--- config.mk ---
export PLATFORM = ihp-sg13g2
export DESIGN_NAME = gcode_tokenizer
export DESIGN_NICKNAME = d
export VERILOG_FILES = /design/src/rtl/gcode_tokenizer_pkg.sv /design/src/rtl/gcode_tokenizer_decoder.sv /design/src/rtl/gcode_tokenizer.sv
export SDC_FILE = /design/constraint.sdc
export NUM_CORES = 1
export LEC_CHECK = 0
export BUFFER_PORTS_ARGS = -buffer_cell sg13g2_buf_4
export CORE_AREA = 18 18 186 189
export CTS_BUF_LIST = sg13g2_buf_4
export CTS_CLUSTER_SIZE = 5
export DETAILED_ROUTE_END_ITERATION = 10
export DIE_AREA = 0 0 204 207
export PLACE_DENSITY = 0.73
export REMOVE_ABC_BUFFERS = 1
export SYNTH_ARGS = -nofsm -noshare
export SYNTH_HDL_FRONTEND = slang
export SYNTH_SLANG_ARGS = --single-unit
--- constraint.sdc ---
create_clock -name clk -period 2.7 [get_ports clk]
set_input_delay 0.135 -clock clk [delete_from_list [all_inputs] [get_ports clk]]
set_output_delay 0.135 -clock clk [all_outputs]
set_load 0.03 [all_outputs]
--- src/rtl/gcode_tokenizer_pkg.sv ---
// Shared types for the G-code lexer: token kinds, character classes and
// fixed encodings seen by the downstream command assembler.
package gcode_tokenizer_pkg;

   typedef enum logic [2:0] {
      TOK_G   = 3'd0,
      TOK_X   = 3'd1,
      TOK_Y   = 3'd2,
      TOK_I   = 3'd3,
      TOK_J   = 3'd4,
      TOK_F   = 3'd5,
      TOK_EOL = 3'd6,
      TOK_ERR = 3'd7
   } Tok_t;

   typedef enum logic [2:0] {
      CH_DIGIT = 3'd0,
      CH_WORD  = 3'd1,
      CH_SPACE = 3'd2,
      CH_EOL   = 3'd3,
      CH_MINUS = 3'd4,
      CH_DOT   = 3'd5,
      CH_OTHER = 3'd6
   } Char_t;

endpackage

--- src/rtl/gcode_tokenizer_decoder.sv ---
// Combinational character classifier: maps one ASCII byte to a class,
// its digit value and, for word letters, the token kind it starts.
module gcode_tokenizer_decoder
   import gcode_tokenizer_pkg::*;
(
   input  logic [7:0] ch,
   output Char_t      cls,
   output logic [3:0] digit,
   output Tok_t       word
);

   // Classify the byte; carriage return and tab behave like a space.
   always_comb begin
      cls   = CH_OTHER;
      digit = 4'd0;
      word  = TOK_ERR;
      if (ch >= 8'h30 && ch <= 8'h39) begin
         cls   = CH_DIGIT;
         digit = ch[3:0];
      end else begin
         case (ch)
            8'h47:               begin cls = CH_WORD; word = TOK_G; end // G
            8'h58:               begin cls = CH_WORD; word = TOK_X; end // X
            8'h59:               begin cls = CH_WORD; word = TOK_Y; end // Y
            8'h49:               begin cls = CH_WORD; word = TOK_I; end // I
            8'h4A:               begin cls = CH_WORD; word = TOK_J; end // J
            8'h46:               begin cls = CH_WORD; word = TOK_F; end // F
            8'h20, 8'h09, 8'h0D: cls = CH_SPACE;
            8'h0A:               cls = CH_EOL;
            8'h2D:               cls = CH_MINUS;
            8'h2E:               cls = CH_DOT;
            default:             cls = CH_OTHER;
         endcase
      end
   end

endmodule

--- src/rtl/gcode_tokenizer.sv ---
// Streaming G-code lexer: turns an ASCII byte stream into word tokens with
// signed fixed-point values plus end-of-line tokens, over valid/ready.
module gcode_tokenizer
   import gcode_tokenizer_pkg::*;
#(
   parameter int NUM_BITS       = 32,
   parameter int FRAC_DIGITS    = 2,
   parameter int MAX_INT_DIGITS = 6
)(
   input  logic                       clk,
   input  logic                       reset,
   input  logic [7:0]                 in_data,
   input  logic                       in_valid,
   output logic                       in_ready,
   output Tok_t                       out_type,
   output logic signed [NUM_BITS-1:0] out_value,
   output logic                       out_valid,
   input  logic                       out_ready
);

   localparam logic [2:0] S_IDLE     = 3'd0;
   localparam logic [2:0] S_SIGN     = 3'd1;
   localparam logic [2:0] S_INT      = 3'd2;
   localparam logic [2:0] S_FRAC     = 3'd3;
   localparam logic [2:0] S_EMIT     = 3'd4;
   localparam logic [2:0] S_EMIT_EOL = 3'd5;
   localparam logic [2:0] S_SKIP     = 3'd6;

   // Headroom of 4 bits holds acc*10+9 before the range check.
   localparam int             W        = NUM_BITS + 4;
   localparam logic [W-1:0]   ACC_MAX  = {5'b0, {(NUM_BITS-1){1'b1}}};
   localparam logic [7:0]     FRAC_L   = 8'(FRAC_DIGITS);
   localparam logic [7:0]     MAX_INT_L = 8'(MAX_INT_DIGITS);

   logic [2:0]          state_reg, state_next;
   Tok_t                tok_reg, tok_next;
   logic [NUM_BITS-1:0] acc_reg, acc_next;
   logic                neg_reg, neg_next;
   logic                eol_pending_reg, eol_pending_next;
   logic [7:0]          int_cnt_reg, int_cnt_next;
   logic [7:0]          frac_cnt_reg, frac_cnt_next;

   Char_t      cls;
   logic [3:0] digit;
   Tok_t       word;

   gcode_tokenizer_decoder u_decoder (
      .ch    (in_data),
      .cls   (cls),
      .digit (digit),
      .word  (word)
   );

   logic         accept;
   logic         pad_busy;
   logic         acc_ovf;
   logic         err;
   logic [3:0]   mul_digit;
   logic [W-1:0] acc_wide;

   assign in_ready = reset && (state_reg inside {S_IDLE, S_SIGN, S_INT, S_FRAC, S_SKIP});
   assign accept   = in_valid && in_ready;
   // Fraction padding runs in EMIT before the token becomes visible.
   assign pad_busy = (state_reg == S_EMIT) && (tok_reg != TOK_ERR) && (frac_cnt_reg < FRAC_L);

   // Shared x10 (+digit) path; padding multiplies by ten with no digit.
   assign mul_digit = (state_reg == S_EMIT) ? 4'd0 : digit;
   assign acc_wide  = ({4'b0, acc_reg} << 3) + ({4'b0, acc_reg} << 1)
                    + {{(W-4){1'b0}}, mul_digit};
   assign acc_ovf   = acc_wide > ACC_MAX;

   assign out_valid = ((state_reg == S_EMIT) && !pad_busy) || (state_reg == S_EMIT_EOL);
   assign out_type  = (state_reg == S_EMIT_EOL) ? TOK_EOL : tok_reg;
   assign out_value = ((state_reg == S_EMIT) && (tok_reg != TOK_ERR))
                    ? (neg_reg ? -$signed(acc_reg) : $signed(acc_reg)) : '0;

   // Lexer next-state: parse bytes, pad the fraction, hand tokens out.
   always_comb begin
      state_next       = state_reg;
      tok_next         = tok_reg;
      acc_next         = acc_reg;
      neg_next         = neg_reg;
      eol_pending_next = eol_pending_reg;
      int_cnt_next     = int_cnt_reg;
      frac_cnt_next    = frac_cnt_reg;
      err              = 1'b0;
      case (state_reg)
         S_IDLE: if (accept) begin
            case (cls)
               CH_SPACE: ;
               CH_EOL:   state_next = S_EMIT_EOL;
               CH_WORD: begin
                  tok_next         = word;
                  acc_next         = '0;
                  neg_next         = 1'b0;
                  eol_pending_next = 1'b0;
                  int_cnt_next     = 8'd0;
                  frac_cnt_next    = 8'd0;
                  state_next       = S_SIGN;
               end
               default:  err = 1'b1;
            endcase
         end
         S_SIGN: if (accept) begin
            case (cls)
               CH_MINUS: if (neg_reg) err = 1'b1; else neg_next = 1'b1;
               CH_DIGIT: begin
                  acc_next     = {{(NUM_BITS-4){1'b0}}, digit};
                  int_cnt_next = 8'd1;
                  state_next   = S_INT;
               end
               default:  err = 1'b1;
            endcase
         end
         S_INT, S_FRAC: if (accept) begin
            case (cls)
               CH_DIGIT: begin
                  if (state_reg == S_INT) begin
                     if (int_cnt_reg >= MAX_INT_L || acc_ovf) begin
                        err = 1'b1;
                     end else begin
                        acc_next     = acc_wide[NUM_BITS-1:0];
                        int_cnt_next = int_cnt_reg + 8'd1;
                     end
                  end else if (frac_cnt_reg < FRAC_L) begin
                     if (acc_ovf) begin
                        err = 1'b1;
                     end else begin
                        acc_next      = acc_wide[NUM_BITS-1:0];
                        frac_cnt_next = frac_cnt_reg + 8'd1;
                     end
                  end
               end
               CH_DOT:   if (state_reg == S_INT) state_next = S_FRAC; else err = 1'b1;
               CH_SPACE: state_next = S_EMIT;
               CH_EOL: begin
                  state_next       = S_EMIT;
                  eol_pending_next = 1'b1;
               end
               default:  err = 1'b1;
            endcase
         end
         S_EMIT: begin
            if (pad_busy) begin
               if (acc_ovf) begin
                  tok_next = TOK_ERR;
               end else begin
                  acc_next      = acc_wide[NUM_BITS-1:0];
                  frac_cnt_next = frac_cnt_reg + 8'd1;
               end
            end else if (out_ready) begin
               if (eol_pending_reg) begin
                  state_next       = S_EMIT_EOL;
                  eol_pending_next = 1'b0;
               end else if (tok_reg == TOK_ERR) begin
                  state_next = S_SKIP;
               end else begin
                  state_next = S_IDLE;
               end
            end
         end
         S_EMIT_EOL: if (out_ready) state_next = S_IDLE;
         S_SKIP:     if (accept && cls == CH_EOL) state_next = S_EMIT_EOL;
         default:    state_next = S_IDLE;
      endcase
      // An offending newline still closes the line after the error token.
      if (err) begin
         tok_next         = TOK_ERR;
         state_next       = S_EMIT;
         eol_pending_next = (cls == CH_EOL);
      end
   end

   // State registers with synchronous active-low reset.
   always_ff @(posedge clk) begin
      if (!reset) begin
         state_reg       <= S_IDLE;
         tok_reg         <= TOK_ERR;
         acc_reg         <= '0;
         neg_reg         <= 1'b0;
         eol_pending_reg <= 1'b0;
         int_cnt_reg     <= 8'd0;
         frac_cnt_reg    <= 8'd0;
      end else begin
         state_reg       <= state_next;
         tok_reg         <= tok_next;
         acc_reg         <= acc_next;
         neg_reg         <= neg_next;
         eol_pending_reg <= eol_pending_next;
         int_cnt_reg     <= int_cnt_next;
         frac_cnt_reg    <= frac_cnt_next;
      end
   end

endmodule

==> results of run 1 <==
## repair_timing
| action | CTS | global route |
|---|---|---|
| setup buffers | 1 | 36 |
| gates resized for setup | 4 | 38 |
| endpoints found under the setup margin | 12 | 52 |
| pin swaps | 1 | 24 |
## final cells by class
type,count,area (um^2)
Tie cell,56,406.4
Timing Repair Buffer,250,2308
Inverter,49,284.9
Clock buffer,9,130.6
Multi-Input combinational cell,1082,10920
Sequential cell,56,2760
Fill cell,1695,11690
## power breakdown
group          internal [mW]  total (mW)  switching (mW)
registers               1.14        1.17          0.0245
clock network          0.123       0.316           0.192
logic                  0.285       0.717           0.431
## how the worst max path moves through the flow
stage | slack (ns) | startpoint | cells after the start | end
finish | 0.13 | acc_reg[12] | 17 | tok_reg[0]
global route | -0.04 | acc_reg[11] | 17 | state_reg[0]
CTS | 0.003 | acc_reg[11] | 14 | out_value[31]
detailed placement | -0.01 | acc_reg[12] | 15 | acc_reg[11]
global placement | 0.05 | acc_reg[28] | 15 | acc_reg[13]
floorplan | -0.56 | acc_reg[8] | 12 | acc_reg[11]
## metal layers
layer / share of wire / track usage / up-vias
Metal1: - / - / 4880
Metal2: 0.50 / 0.2729 / 4476
Metal3: 0.45 / 0.1732 / 361
Metal4: 0.051 / 0.0006459 / 2
Metal5: 0.00020 / 0 / -
## cell usage in the layout (no fill, tap or decap), types with 16 or more instances in the layout
| cell type | count |
|---|---|
| a21o_1 | 30 |
| a21oi_1 | 114 |
| a221oi_1 | 28 |
| a22oi_1 | 33 |
| and2_1 | 32 |
| buf_1 | 164 |
| buf_2 | 29 |
| buf_4 | 63 |
| dfrbpq_1 | 47 |
| inv_1 | 41 |
| mux2_1 | 21 |
| nand2_1 | 123 |
| nand2b_1 | 47 |
| nand3_1 | 59 |
| nand3b_1 | 16 |
| nand4_1 | 23 |
| nor2_1 | 148 |
| nor2b_1 | 25 |
| nor3_1 | 49 |
| nor4_1 | 23 |
| o21ai_1 | 112 |
| or2_1 | 23 |
| tiehi | 56 |
| xnor2_1 | 86 |
| xor2_1 | 30 |
## stage by stage
stage               instances  utilization  setup TNS [ns]
CTS                      1466       0.5745               0
global placement         1456       0.5690               0
global route             1502       0.5899         -0.1407
floorplan                1243            -          -15.46
detailed placement       1456       0.5690        -0.02095
finish                   1502       0.5899               0
## cells by family (layout without fill, tap and decap cells)
family	Yosys count	after routing	share of synthesized area
xor gates and xnor gates	116	116	0.1101
other	1	56	0.0004744
and+or+nand+nor	623	623	0.3600
AOI/OAI and AO/OA	322	322	0.2136
muxes	21	21	0.02491
buffers and inverters	173	308	0.1116
DFF	56	56	0.1793
## worst max-delay path, delay by kind of cell (launching register included)
kind                   cells  cell delay (ns)
AO/OA/AOI/OAI              4             0.67
buffers and inverters      5             0.48
flip-flops                 1             0.23
multiplexers               2             0.31
AND/OR/NAND/NOR            6             0.77
==> reports/metrics.cfg, run 1 <==
[place]
dpl_worst_slack_ns=-0.01497
hpwl_um=28070
io_buffer_count=48
place_congestion=0.5007
place_area_um2=16210

[min_path]
min_to=tok_reg[1]
min-delay-start=reset
min_path_type=in2reg
holdPathStages=2

[cts]
numCtsBuffers=9
clk_latency_ns=0.25
cts_hold_buf=0
cts.reportedPaths.clkPinSlew_ns=0.06
htreeDepth=3
cts_max_path_buffers=2
cts.sinks=56
cts-root-buf=buf_4
cts_tree=built

[power_and_ir_drop]
p_total_mw=2.199
p_per_area_nw_per_um2=130.8
leakagePower_nw=789.7
ir_worst_vdd_uv=5990

[timing]
max_freq_mhz=388.4
min_period_ns=2.575
hold_ws_ns=0.06333
post-route-period-util=0.9536
hold_viol=0
fin_skew_ns=0.01287
maxSlewHeadroom=0.8509
fanout_violations=0
setup-violations-final=0
drv_slew=0
rsz0062_at_grt=yes
worst_pin_slew_ns=0.3738
layout_setup_ws_ns=0.1252

[floorplanning]
n_tap_cell=0
core_um2=28500
die_width_um=204
die_h_um=207
initial_core_util=0.5369
io_pins=49
die_area_um2=42230
rows=45

[global_route]
antenna_found_initial=0
grt_pass1_vias=9147
grt-ovfl-total=0
grt_first_pass_wirelength_um=55530
grt_start_max_net_pins=9
globalRouteTotalUtil=0.1086

[setup_path]
r2r_start=acc_reg[12]
cp.arrival_ns=2.71
critPathMaxFanout=6
critPathSlowestCell=dfrbpq_2
end_kind=flip-flop
path_class=reg2reg
r2r_cells=17
start_kind=flip-flop
path_cells=buf_8 > buf_1 > nor2b_1 > mux2_1 > nand3_1 > a221oi_1 > nand4_1 > buf_2 > nand2_2 > mux2_1 > nor4_2 > nand2_2 > buf_4 > o21ai_1 > o21ai_1 > buf_4 > a21o_1
r2r_end=tok_reg[0]
slowest_delay_ns=0.23
worstPathRequired_ns=2.84
r2r_slack_ns=0.13

[detailed_routing]
route.detailed.drc=0
final_antenna_net_count=0
wl_um=35090
dr_wl_metal3_um=15820
viasPerCell=6.471
wl_metal2_um=17480
vias=9719
drtIter0Drc=653
dr.pass1.iters=5
wire_per_inst_um=23.36
wl_metal4_um=1775

[yosys]
synthesis.area_um2=15300
syn_area_per_cell_um2=11.66
yosysUniqueCellTypes=39
yosys-top-cells-area=dfrbpq_1 18%, xnor2_1 8.2%, nor2_1 7.1%
synthesis.instances=1312
synth_ff_type=dfrbpq_1
synth_top_cell_by_area=dfrbpq_1
yosysMostFrequentCell=nor2_1
synth.cells.most_frequent=150 x nor2_1, 123 x nand2_1, 114 x a21oi_1, 112 x o21ai_1, 86 x xnor2_1
synth-seq-cells=56
synth_top_cell_area_share=0.1793
ys_warn_count=1
yosysSeqAreaShare=0.1793

[run_status]
status=finished, final reports clean

[final_layout]
final_cell_area_um2=16810
area_growth_pct=9.867
diodes=0
post_route_cells_drive_above_1_share=0.09254
nets=1516
largest_reg_flops=32

[job]
max-cap-violations=0

(Power assumes the default switching activity.)
==> run 2, diff against run 1 <==
Settings changed: CORE_AREA 18 18 186 189 to 20 20 188 191, DIE_AREA 0 0 204 207 to 0 0 208 211.
Clock period 2.7 ns to 3.1 ns, I/O delays scaled along.
==> reports/metrics.cfg, run 2 (same netlist as run 1, synthesis figures left out) <==
[run_status]
status=finished, final reports clean

[timing]
drv_slew=0
post-route-period-util=0.9574
worst_pin_slew_ns=0.4111
setup-violations-final=0
min_period_ns=2.968
hold_viol=0
fin_skew_ns=0.009635
max_freq_mhz=336.9
maxSlewHeadroom=0.8361
fanout_violations=0

[detailed_routing]
wl_metal2_um=16830
drtIter0Drc=635
vias=9347
wl_um=34200
wire_per_inst_um=23.75
route.detailed.drc=0
viasPerCell=6.491
dr.pass1.iters=4
dr_wl_metal3_um=15980
final_antenna_net_count=0
wl_metal4_um=1387

[setup_path]
critPathMaxFanout=8
start_kind=flip-flop
end_kind=flip-flop
worstPathRequired_ns=3.22
path_class=reg2reg
r2r_slack_ns=0.13
cp.arrival_ns=3.09

[place]
place_congestion=0.5207
place_area_um2=15960
io_buffer_count=48
hpwl_um=27540

[global_route]
grt_start_max_net_pins=9
antenna_found_initial=0
grt_first_pass_wirelength_um=55120
globalRouteTotalUtil=0.1032
grt_pass1_vias=9098
grt-ovfl-total=0

[floorplanning]
io_pins=49
n_tap_cell=0
initial_core_util=0.5491
rows=44
die_width_um=208
die_area_um2=43890
core_um2=27860
die_h_um=211

[cts]
cts_tree=built
cts-root-buf=buf_4
htreeDepth=3
cts.sinks=56
clk_latency_ns=0.24
numCtsBuffers=9
cts_hold_buf=0
cts_max_path_buffers=2
cts.reportedPaths.clkPinSlew_ns=0.06

[final_layout]
final_cell_area_um2=16160
post_route_cells_drive_above_1_share=0.06736
layout_commonest_cell=nor2_1
final_cell_mix=149 x nor2_1, 125 x buf_1, 123 x nand2_1
area_growth_pct=5.598
nets=1454
largest_reg_flops=32
diodes=0

[power_and_ir_drop]
leakagePower_nw=783.2
ir_worst_vdd_uv=3796
p_per_area_nw_per_um2=115.8
p_total_mw=1.871

[job]
max-cap-violations=0

[min_path]
min_path_type=in2reg

## run 2: layer usage
metal   global-route usage  share of wire  vias up
Metal5                   0              0        -
Metal4                   0          0.041        0
Metal3              0.1710           0.47      300
Metal2              0.2489           0.49     4290
Metal1                   -              -     4757
## run 2: worst paths after layout
path,to,cells after the start,from
min,tok_reg[1],2,reset
max,acc_reg[9],17,acc_reg[10]
max reg2reg,acc_reg[9],17,acc_reg[10]
min reg2reg,frac_cnt_reg[7],1,frac_cnt_reg[7]
## run 2: what timing repair did
item	4_1_cts	5_1_grt
resized for setup	0	2
setup buffers	0	6
setup endpoints to repair	0	24
## run 2: area by class of cell
type                       instances  area [um^2]
clock buffer                       9        130.6
inverter                          49        279.4
sequential                        56         2743
timing repair buffer             188         1745
fill                            1665        11710
tie                               56        406.4
multi-input combinational       1082        10850
## run 2: power by group
part	switching (mW)	internal, mW
clock network	0.158	0.107
logic	0.370	0.218
registers	0.0223	0.994
## run 2: critical path: stages (launching register included)
cell and delay [ns]:
dfrbpq_1 0.23, buf_1 0.18, nor2b_1 0.19, mux2_1 0.13
nand3_1 0.18, a221oi_1 0.24, nand4_1 0.17, buf_2 0.13
nand2_2 0.08, mux2_1 0.21, nor4_2 0.16, buf_2 0.14
nand2_2 0.08, nor2_1 0.09, buf_1 0.19, buf_2 0.19
mux2_1 0.18, nor2_1 0.06
## run 2: per-stage QoR
stage	std cells	hold WS, ns	TNS [ns]	util	setup slack, ns
floorplan	1243	0.2375	-3.462	-	-0.1585
global placement	1425	0.2664	0	0.5729	0.3149
global route	1440	0.06457	-0.3795	0.5798	-0.04669
CTS	1434	0.06955	0	0.5776	0.1225
detailed placement	1425	0.2673	0	0.5729	0.2094
finish	1440	0.09819	0	0.5798	0.1320
==> run 3, diff against run 2 <==
Settings changed: MAX_ROUTING_LAYER set to Metal4.
Clock period 3.1 ns to 3.55 ns, I/O delays scaled along.
==> reports/metrics.cfg, run 3 (same netlist as run 1, synthesis figures left out) <==
[run_status]
status=finished, final reports clean

[global_route]
grt-ovfl-total=0
grt_start_max_net_pins=9
grt_first_pass_wirelength_um=54400
globalRouteTotalUtil=0.1398
antenna_found_initial=0
grt_pass1_vias=9035

[setup_path]
critPathSlowestCell=nor4_2
path_cells=buf_1 > xor2_1 > and4_1 > a221oi_1 > o21ai_1 > a21o_1 > a221oi_1 > nand4_1 > nor4_2 > nand2_2 > nor2_1 > buf_1 > nand4_1 > a21oi_1
critPathMaxFanout=8
cp-endpoint=acc_reg[29]
path_class=reg2reg
crit_buf_inv=2
cp.arrival_ns=3.34
crit_cells=14
worstPathRequired_ns=3.66
startpoint=acc_reg[21]
cp_top_family=simple AND/OR/NAND/NOR gates
r2r_cells=14
end_kind=flip-flop
slowest_delay_ns=0.31
r2r_end=acc_reg[29]
r2r_start=acc_reg[21]
start_kind=flip-flop
r2r_slack_ns=0.32

[cts]
cts_hold_buf=0
cts_tree=built
post_cts_resized=0
clk_latency_ns=0.24
cts.reportedPaths.clkPinSlew_ns=0.06
cts.sinks=56
cts-root-buf=buf_4
numCtsBuffers=9
cts_setup_buffers=0
htreeDepth=3
cts_max_path_buffers=2

[detailed_routing]
wl_um=33720
final_antenna_net_count=0
drtIter0Drc=658
route.detailed.drc=0
vias=9356
wire_per_inst_um=23.64
dr.pass1.iters=5
viasPerCell=6.561

[floorplanning]
die_area_um2=43890
n_tap_cell=0
rows=44
initial_core_util=0.5491
io_pins=49
core_um2=27860
die_width_um=208
die_h_um=211

[final_layout]
area_growth_pct=4.673
largest_reg_flops=32
fin_util=0.5748
num-fill-cells=1715
nets=1440
final_cell_mix=150 x nor2_1, 125 x buf_1, 123 x nand2_1
post_route_cells_drive_above_1_share=0.05680
diodes=0
layout_commonest_cell=nor2_1

[power_and_ir_drop]
clockPowerShare=0.145
p_seq_frac=0.549
p_comb_frac=0.306
p_switching_mw=0.4768
leakagePower_nw=777.7
p_int_mw=1.142
swShare=0.2943
p_per_area_nw_per_um2=101.2
ir_worst_vdd_uv=6841

[timing]
fanout_violations=0
hold_viol=0
rsz0062_at_grt=no
drv_slew=0
worst_pin_slew_ns=0.3707
maxSlewHeadroom=0.8522
max_freq_mhz=309.6
post-route-period-util=0.9098
setup-tns-final_ns=0
setup-violations-final=0
fin_skew_ns=0.01489
min_period_ns=3.230

[place]
io_buffer_count=48
place_congestion=0.6373
hpwl_um=27530

[min_path]
min_path_type=in2reg

[job]
max-cap-violations=0

[run 3: cell types whose count changed in the layout (fill, tap and decap cells not counted)]
cell	before	now
buf_2	14	1
buf_4	58	57
nand2b_1	48	49
nand2b_2	2	1
nor2_1	149	150
nor2_2	1	0
[run 3: power groups by stage]
| stage | clock [mW] | sequential, mW | combinational [mW] |
|---|---|---|---|
| global route | 0.263 | 0.890 | 0.547 |
| CTS | 0.242 | 0.889 | 0.488 |
| floorplan | 0 | 0.920 | 0.322 |
| global placement | 0 | 0.902 | 0.484 |
| detailed placement | 0 | 0.902 | 0.486 |
| finish | 0.235 | 0.889 | 0.496 |
[run 3: area by class of cell]
| class | count | area, um^2 | area share |
|---|---|---|---|
| Multi-Input combinational cell | 1082 | 10840 | 0.6770 |
| Sequential cell | 56 | 2743 | 0.1713 |
| Timing Repair Buffer | 174 | 1613 | 0.1007 |
| Tie cell | 56 | 406.4 | 0.02538 |
| Inverter | 49 | 279.4 | 0.01745 |
| Clock buffer | 9 | 130.6 | 0.008158 |
[run 3: per-layer routing]
| metal | up-vias | track usage | wire length, um | part of all wire |
|---|---|---|---|---|
| Metal2 | 4298 | 0.2441 | 16400 | 0.49 |
| Metal5 | - | - | 0 | 0 |
| Metal1 | 4723 | - | - | - |
| Metal3 | 335 | 0.1666 | 15610 | 0.46 |
| Metal4 | 0 | 0.001796 | 1712 | 0.051 |
[run 3: worst min path at each step]
stage,from,slack (ns),depth (start not counted),endpoint
2_1_floorplan,frac_cnt_reg[7],0.25,1,frac_cnt_reg[7]
3_3_place_gp,frac_cnt_reg[7],0.27,1,frac_cnt_reg[7]
5_1_grt,reset,0.08,2,tok_reg[1]
3_5_place_dp,int_cnt_reg[7],0.27,1,int_cnt_reg[7]
6_report,reset,0.12,2,tok_reg[1]
4_1_cts,reset,0.1,2,tok_reg[1]
[run 3: through the flow]
stage               instances  power (mW)  area [um^2]  setup slack [ns]  hold WS [ns]
floorplan                1243       1.242        14270            0.2915        0.2541
global placement         1417       1.387        15880            0.5877        0.2668
detailed placement       1417       1.388        15880            0.4341        0.2699
CTS                      1426       1.618        16010            0.4116       0.09699
global route             1426       1.699        16010           0.08387       0.08302
finish                   1426       1.620        16010            0.3202        0.1191
[run 3: worst reg2reg max path: cells and delay by family, from the launching register on]
kind / cells / stage delay, ns
XOR/XNOR: 1 / 0.17
AND/OR/NAND/NOR: 6 / 1.34
flip-flops: 1 / 0.28
AO/OA/AOI/OAI: 5 / 0.89
buffers and inverters: 2 / 0.44
